`src/rtl/speck_decrypt_core_pkg.sv`:
```
// Shared constants, FSM encoding and rotate helpers for the SPECK128/128 decrypt engine.
// The rotate amounts are fixed, so the helpers are plain bit rewiring with no shifter.
package speck_decrypt_core_pkg;

  localparam int WORD   = 64;
  localparam int ROUNDS = 32;
  localparam int ALPHA  = 8;
  localparam int BETA   = 3;
  localparam int CNT_W  = 5;

  localparam logic [CNT_W-1:0] LAST_EXPAND = CNT_W'(ROUNDS - 2);
  localparam logic [CNT_W-1:0] LAST_ROUND  = CNT_W'(ROUNDS - 1);

  typedef logic [WORD-1:0] word_t;

  typedef enum logic [1:0] {
    ST_IDLE   = 2'd0,
    ST_EXPAND = 2'd1,
    ST_ROUNDS = 2'd2
  } state_t;

  function automatic word_t ror_alpha(input word_t v);
    return {v[ALPHA-1:0], v[WORD-1:ALPHA]};
  endfunction

  function automatic word_t rol_alpha(input word_t v);
    return {v[WORD-1-ALPHA:0], v[WORD-1:WORD-ALPHA]};
  endfunction

  function automatic word_t ror_beta(input word_t v);
    return {v[BETA-1:0], v[WORD-1:BETA]};
  endfunction

  function automatic word_t rol_beta(input word_t v);
    return {v[WORD-1-BETA:0], v[WORD-1:WORD-BETA]};
  endfunction

endpackage

```
`src/rtl/speck_decrypt_core_round.sv`:
```
// Combinational SPECK128 inverse round: undoes one encrypt round given its round key.
module speck_decrypt_core_round
  import speck_decrypt_core_pkg::*;
(
  input  word_t x,
  input  word_t y,
  input  word_t rk,
  output word_t x_next,
  output word_t y_next
);

  // y must be recovered first because x's inverse subtracts the restored y.
  assign y_next = ror_beta(x ^ y);
  assign x_next = rol_alpha((x ^ rk) - y_next);

endmodule

```
`src/rtl/speck_decrypt_core.sv`:
```
// Iterative SPECK128/128 decryption: expands the key into a 32-entry schedule, then
// runs the inverse rounds from rk[31] down to rk[0], one round per clock.
module speck_decrypt_core
  import speck_decrypt_core_pkg::*;
(
  input  logic         clk,
  input  logic         rst,
  input  logic         signal_start,
  input  logic         key_reuse,
  input  logic [127:0] key,
  input  logic [127:0] ciphertext,
  output logic [127:0] plaintext,
  output logic         finished,
  output logic         busy,
  output logic [1:0]   dbg_state
);

  // Handshake: signal_start is a request sampled only in IDLE; one accepted start
  // raises busy until the result edge, where finished pulses for one cycle with
  // plaintext valid. The FSM is already in IDLE during that pulse, so a start
  // presented then is accepted. key/ciphertext are only read on the accepting edge.

  state_t           state_q, state_d;
  word_t            x_q, y_q;
  word_t            k_q, l_q;
  logic [CNT_W-1:0] i_q, r_q;
  logic             key_valid_q;

  word_t            rk_mem [ROUNDS];

  logic             start_accept;
  logic             reuse_hit;
  logic             last_expand;
  logic             last_round;
  word_t            l_new, k_new;
  word_t            rk_cur;
  word_t            x_next, y_next;

  assign dbg_state    = state_q;
  assign start_accept = (state_q == ST_IDLE) && signal_start;
  assign reuse_hit    = key_reuse && key_valid_q;
  assign last_expand  = (i_q == LAST_EXPAND);
  assign last_round   = (r_q == '0);
  assign rk_cur       = rk_mem[r_q];

  // k_q mirrors rk[i], so the schedule step never reads the RAM.
  always_comb begin
    l_new = (k_q + ror_alpha(l_q)) ^ {{(WORD-CNT_W){1'b0}}, i_q};
    k_new = rol_beta(k_q) ^ l_new;
  end

  speck_decrypt_core_round u_round (
    .x      (x_q),
    .y      (y_q),
    .rk     (rk_cur),
    .x_next (x_next),
    .y_next (y_next)
  );

  always_comb begin
    state_d = state_q;
    case (state_q)
      ST_IDLE: begin
        if (signal_start) begin
          state_d = reuse_hit ? ST_ROUNDS : ST_EXPAND;
        end
      end
      ST_EXPAND: begin
        if (last_expand) begin
          state_d = ST_ROUNDS;
        end
      end
      ST_ROUNDS: begin
        if (last_round) begin
          state_d = ST_IDLE;
        end
      end
      default: state_d = ST_IDLE;
    endcase
  end

  always_ff @(posedge clk) begin
    if (rst) begin
      state_q <= ST_IDLE;
    end else begin
      state_q <= state_d;
    end
  end

  always_ff @(posedge clk) begin
    if (rst) begin
      x_q         <= '0;
      y_q         <= '0;
      k_q         <= '0;
      l_q         <= '0;
      i_q         <= '0;
      r_q         <= '0;
      key_valid_q <= 1'b0;
      plaintext   <= '0;
      finished    <= 1'b0;
      busy        <= 1'b0;
    end else begin
      finished <= 1'b0;
      case (state_q)
        ST_IDLE: begin
          if (signal_start) begin
            x_q  <= ciphertext[127:64];
            y_q  <= ciphertext[63:0];
            busy <= 1'b1;
            if (reuse_hit) begin
              r_q <= LAST_ROUND;
            end else begin
              k_q         <= key[127:64];
              l_q         <= key[63:0];
              i_q         <= '0;
              key_valid_q <= 1'b0;
            end
          end
        end
        ST_EXPAND: begin
          l_q <= l_new;
          k_q <= k_new;
          if (last_expand) begin
            key_valid_q <= 1'b1;
            r_q         <= LAST_ROUND;
          end else begin
            i_q <= i_q + CNT_W'(1);
          end
        end
        ST_ROUNDS: begin
          x_q <= x_next;
          y_q <= y_next;
          if (last_round) begin
            plaintext <= {x_next, y_next};
            finished  <= 1'b1;
            busy      <= 1'b0;
          end else begin
            r_q <= r_q - CNT_W'(1);
          end
        end
        default: ;
      endcase
    end
  end

  // Schedule storage has no reset; key_valid_q alone decides whether it may be reused.
  always_ff @(posedge clk) begin
    if (start_accept && !reuse_hit) begin
      rk_mem[0] <= key[127:64];
    end else if (state_q == ST_EXPAND) begin
      rk_mem[i_q + CNT_W'(1)] <= k_new;
    end
  end

endmodule

```
`config.mk`:
```
export PLATFORM = ihp-sg13g2
export DESIGN_NAME = speck_decrypt_core
export DESIGN_NICKNAME = d
export VERILOG_FILES = /design/src/rtl/speck_decrypt_core_pkg.sv /design/src/rtl/speck_decrypt_core_round.sv /design/src/rtl/speck_decrypt_core.sv
export SDC_FILE = /design/constraint.sdc
export NUM_CORES = 2
export LEC_CHECK = 0
export BUFFER_PORTS_ARGS = -buffer_cell sg13g2_buf_2
export CAP_MARGIN = 20
export CORE_ASPECT_RATIO = 1.75
export CORE_UTILIZATION = 45
export CTS_BUF_LIST = sg13g2_buf_16
export DETAILED_ROUTE_END_ITERATION = 8
export PLACE_DENSITY = 0.74
export SLEW_MARGIN = 20
export SYNTH_ARGS = -nofsm -noshare
export SYNTH_HDL_FRONTEND = slang
export SYNTH_SLANG_ARGS = --single-unit
```
`constraint.sdc`:
```
create_clock -name clk -period 8.6 [get_ports clk]
set_input_delay 1.29 -clock clk [delete_from_list [all_inputs] [get_ports clk]]
set_output_delay 1.29 -clock clk [all_outputs]
set_load 0.02 [all_outputs]
```
==> flow_summary.yaml <==
run_status:
  status: "finished, violations left"
  violations: "fanout limit"
clock_tree:
  cts_made_buffers: 380
  cts_setup_buffers: 0
  cts.sinks: 2452
  clockBufferDepth: 4
  cts_tree: "built"
  cts_resized: 0
  clk_pin_slew_ns: 0.03
  root_buffer: "buf_16"
  clock_latency_ns: 0.46
  cts_hold_buffers: 0
  h-tree-depth: 6
critical_path:
  crit_type: "register to register"
  crit_slowest_cell: "dfrbpq_1"
  crit_path_max_incr_delay_ns: 0.51
  crit_fanout: 13
  end_kind: "register"
  start_kind: "register"
  cp.arrival_ns: 5.92
  crit_top_cell: "buf_1"
  reg2reg_to: "x_q[0]$_SDFFE_PP0P_"
  reg2reg_setup_slack_ns: 2.99
  crit_chain: "buf_1 -> buf_1 -> buf_1 -> buf_1 -> buf_1 -> buf_1 -> mux4_1 -> mux2_1 -> mux4_1 -> xnor2_1 -> nor2_1 -> nor2_1 -> nand4_1 -> inv_1 -> nand4_1 -> o21ai_1 -> a21oi_2 -> o21ai_1 -> a21oi_1 -> xnor2_1 -> a221oi_1"
  r2r_cells: 21
  critPathRequiredTime_ns: 8.91
min_path:
  hold_start: "rk_mem[29][1]$_DFFE_PP_"
  hold_end: "rk_mem[29][1]$_DFFE_PP_"
  hold_depth: 2
  hold_class: "register to register"
layout:
  fin_cells: 15500
  drive_gt1_share_pct: 5.13
  fin_nets: 15800
  final_area_um2: 261000
  synthToLayoutAreaGrowth_pct: 16.6
timing:
  worstMarginPinSlew_ns: 1.38
  rsz0062_at_grt: "no"
  drv_fanout: 2
  min_period_ns: 5.61
  fin_skew_ns: 0.0334
  fmaxAchievable_mhz: 178
  setup_violations: 0
  fin_setup_tns_ns: 0
  fin_crit_sh_pct: 65.2
  maxSlewViolCount: 0
  finalHoldViolCount: 0
  slew_headroom_pct: 44.9
synthesis:
  synth.distinct_cells: 37
  yosysWarnings: 1
  syn-instance-count: 12300
  yosysTopAreaCellShare_pct: 53.6
  syn_area_um2: 224000
  avgSynthCellArea_um2: 18.2
  synth_area_leader_cell: "dfrbpq_1"
  ys_ff_latch: 2452
  synth.most_common_cell: "dfrbpq_1"
  synth_area_leaders: "dfrbpq_1, o21ai_1, mux4_1"
  synth_ff_type: "dfrbpq_1"
  synth_commonest_cells: "dfrbpq_1, o21ai_1, nand2_1"
  ys_seq_area_share_pct: 53.6
global_routing:
  grtUsageTotal_pct: 12.6
  grt_max_degree: 9
  grt_pass1_wl_mm: 798
  antenna_found_initial: 14
  grt_pass1_vias: 95400
  overflow: 0
route:
  vias_per_cell: 6.71
  dr_total_vias: 104000
  dr.pass1.iters: 5
  final_antenna_net_count: 0
  drc_errors: 0
  wl_per_cell_um: 36.4
  routed_wl_mm: 565
  dr.first_iter.drc_count: 9593
placed_design:
  dp.cells: 15100
  place_congestion: 0.528
  place.port_buffers: 391
  place_area_um2: 243000
  dp_hpwl_mm: 455
power:
  p_per_area_nw_per_um2: 109
  p_leak_nw: 16400
  ir_worst_vdd_mv: 5.37
floorplan:
  num_io_pins: 392
  core_area_um2: 495000
  dieArea_um2: 550000
  initial_core_util_pct: 45.2
  taps: 0
  rows: 246
  die_y_um: 968
  die_w_um: 568
run:
  max_cap_viol_count: 0
-- cell families after synthesis --
kind of cell | Yosys count | share of synthesized area, %
compound gates | 3228 | 13.5
other cells | 1 | 0.00324
xor+xnor | 453 | 2.94
mux | 785 | 10.9
simple gates | 3722 | 12.9
buf+inv | 1650 | 6.11
flops | 2452 | 53.6
-- how the worst max path moves through the flow --
stage	cells after the start	slack, ns	endpoint
floorplan	23	5.52	x_q[6]$_SDFFE_PP0P_
global placement	22	3.05	x_q[0]$_SDFFE_PP0P_
detailed placement	22	3.02	x_q[2]$_SDFFE_PP0P_
CTS	21	3.02	x_q[0]$_SDFFE_PP0P_
global route	22	2.59	x_q[0]$_SDFFE_PP0P_
finish	21	2.99	x_q[0]$_SDFFE_PP0P_
-- report_power, final --
part | switching (W) | internal [W]
logic | 0.00196 | 0.000957
registers | 0.000263 | 0.0151
clock network | 0.00356 | 0.00664
total | 0.00578 | 0.0227
-- layer usage --
| metal | GRT usage (%) | routed length [um] | vias to the layer above |
|---|---|---|---|
| Metal1 | - | - | 48600 |
| Metal2 | 34.0 | 298000 | 49800 |
| Metal3 | 15.6 | 197000 | 5662 |
| Metal4 | 2.82 | 70700 | 71 |
| Metal5 | 0 | 406 | - |
-- cell type report --
type	instances	area [um^2]
clock buffers	393	17800
clock inverters	1	10.9
tie cells	2452	17800
multi-input cells	8188	90100
inverters	170	927
diodes	14	76.2
fillers	26500	234000
flip-flops and latches	2452	120000
repair buffers	1865	14300
-- registers in the layout, indices dropped and copies added (netlist names), named ones only --
register / count
busy: 1
dbg_state: 2
finished: 1
i_q: 5
k_q: 64
key_valid_q: 1
l_q: 64
plaintext: 128
r_q: 5
rk_mem: 2048
x_q: 64
y_q: 64
-- cell usage in the layout, fill, tap and decap left out, drive strengths merged, types with 35 or more instances in the layout --
cell type	count
nor4	38
nor3	148
a21oi	485
or2	116
a21o	50
mux2	281
inv	171
nand2b	85
nand3	75
buf	2258
a221oi	110
tiehi	2452
xor2	146
nor2	609
xnor2	307
nor2b	57
nand2	2364
a22oi	132
mux4	504
o21ai	2451
dfrbpq	2452
and2	113
nand4	35
-- critical path: cells and delay by family (launching register included) --
kind                   cells  cell delay, ns
flip-flops                 1            0.51
AO/OA/AOI/OAI              5            1.03
multiplexers               3            0.75
AND/OR/NAND/NOR            4            0.71
XOR/XNOR                   2            0.42
buffers and inverters      7            2.02
-- through the flow --
step / utilization, % / hold slack, ns / worst slack [ns] / power (W)
2_1_floorplan: - / 0.262 / 5.52 / 0.0174
3_3_place_gp: 49.1 / 0.270 / 3.05 / 0.0183
3_5_place_dp: 49.1 / 0.275 / 3.02 / 0.0183
4_1_cts: 52.7 / 0.282 / 3.02 / 0.0284
5_1_grt: 52.7 / 0.290 / 2.59 / 0.0291
6_report: 52.7 / 0.281 / 2.99 / 0.0285
Power figures use the tool's default switching activity.
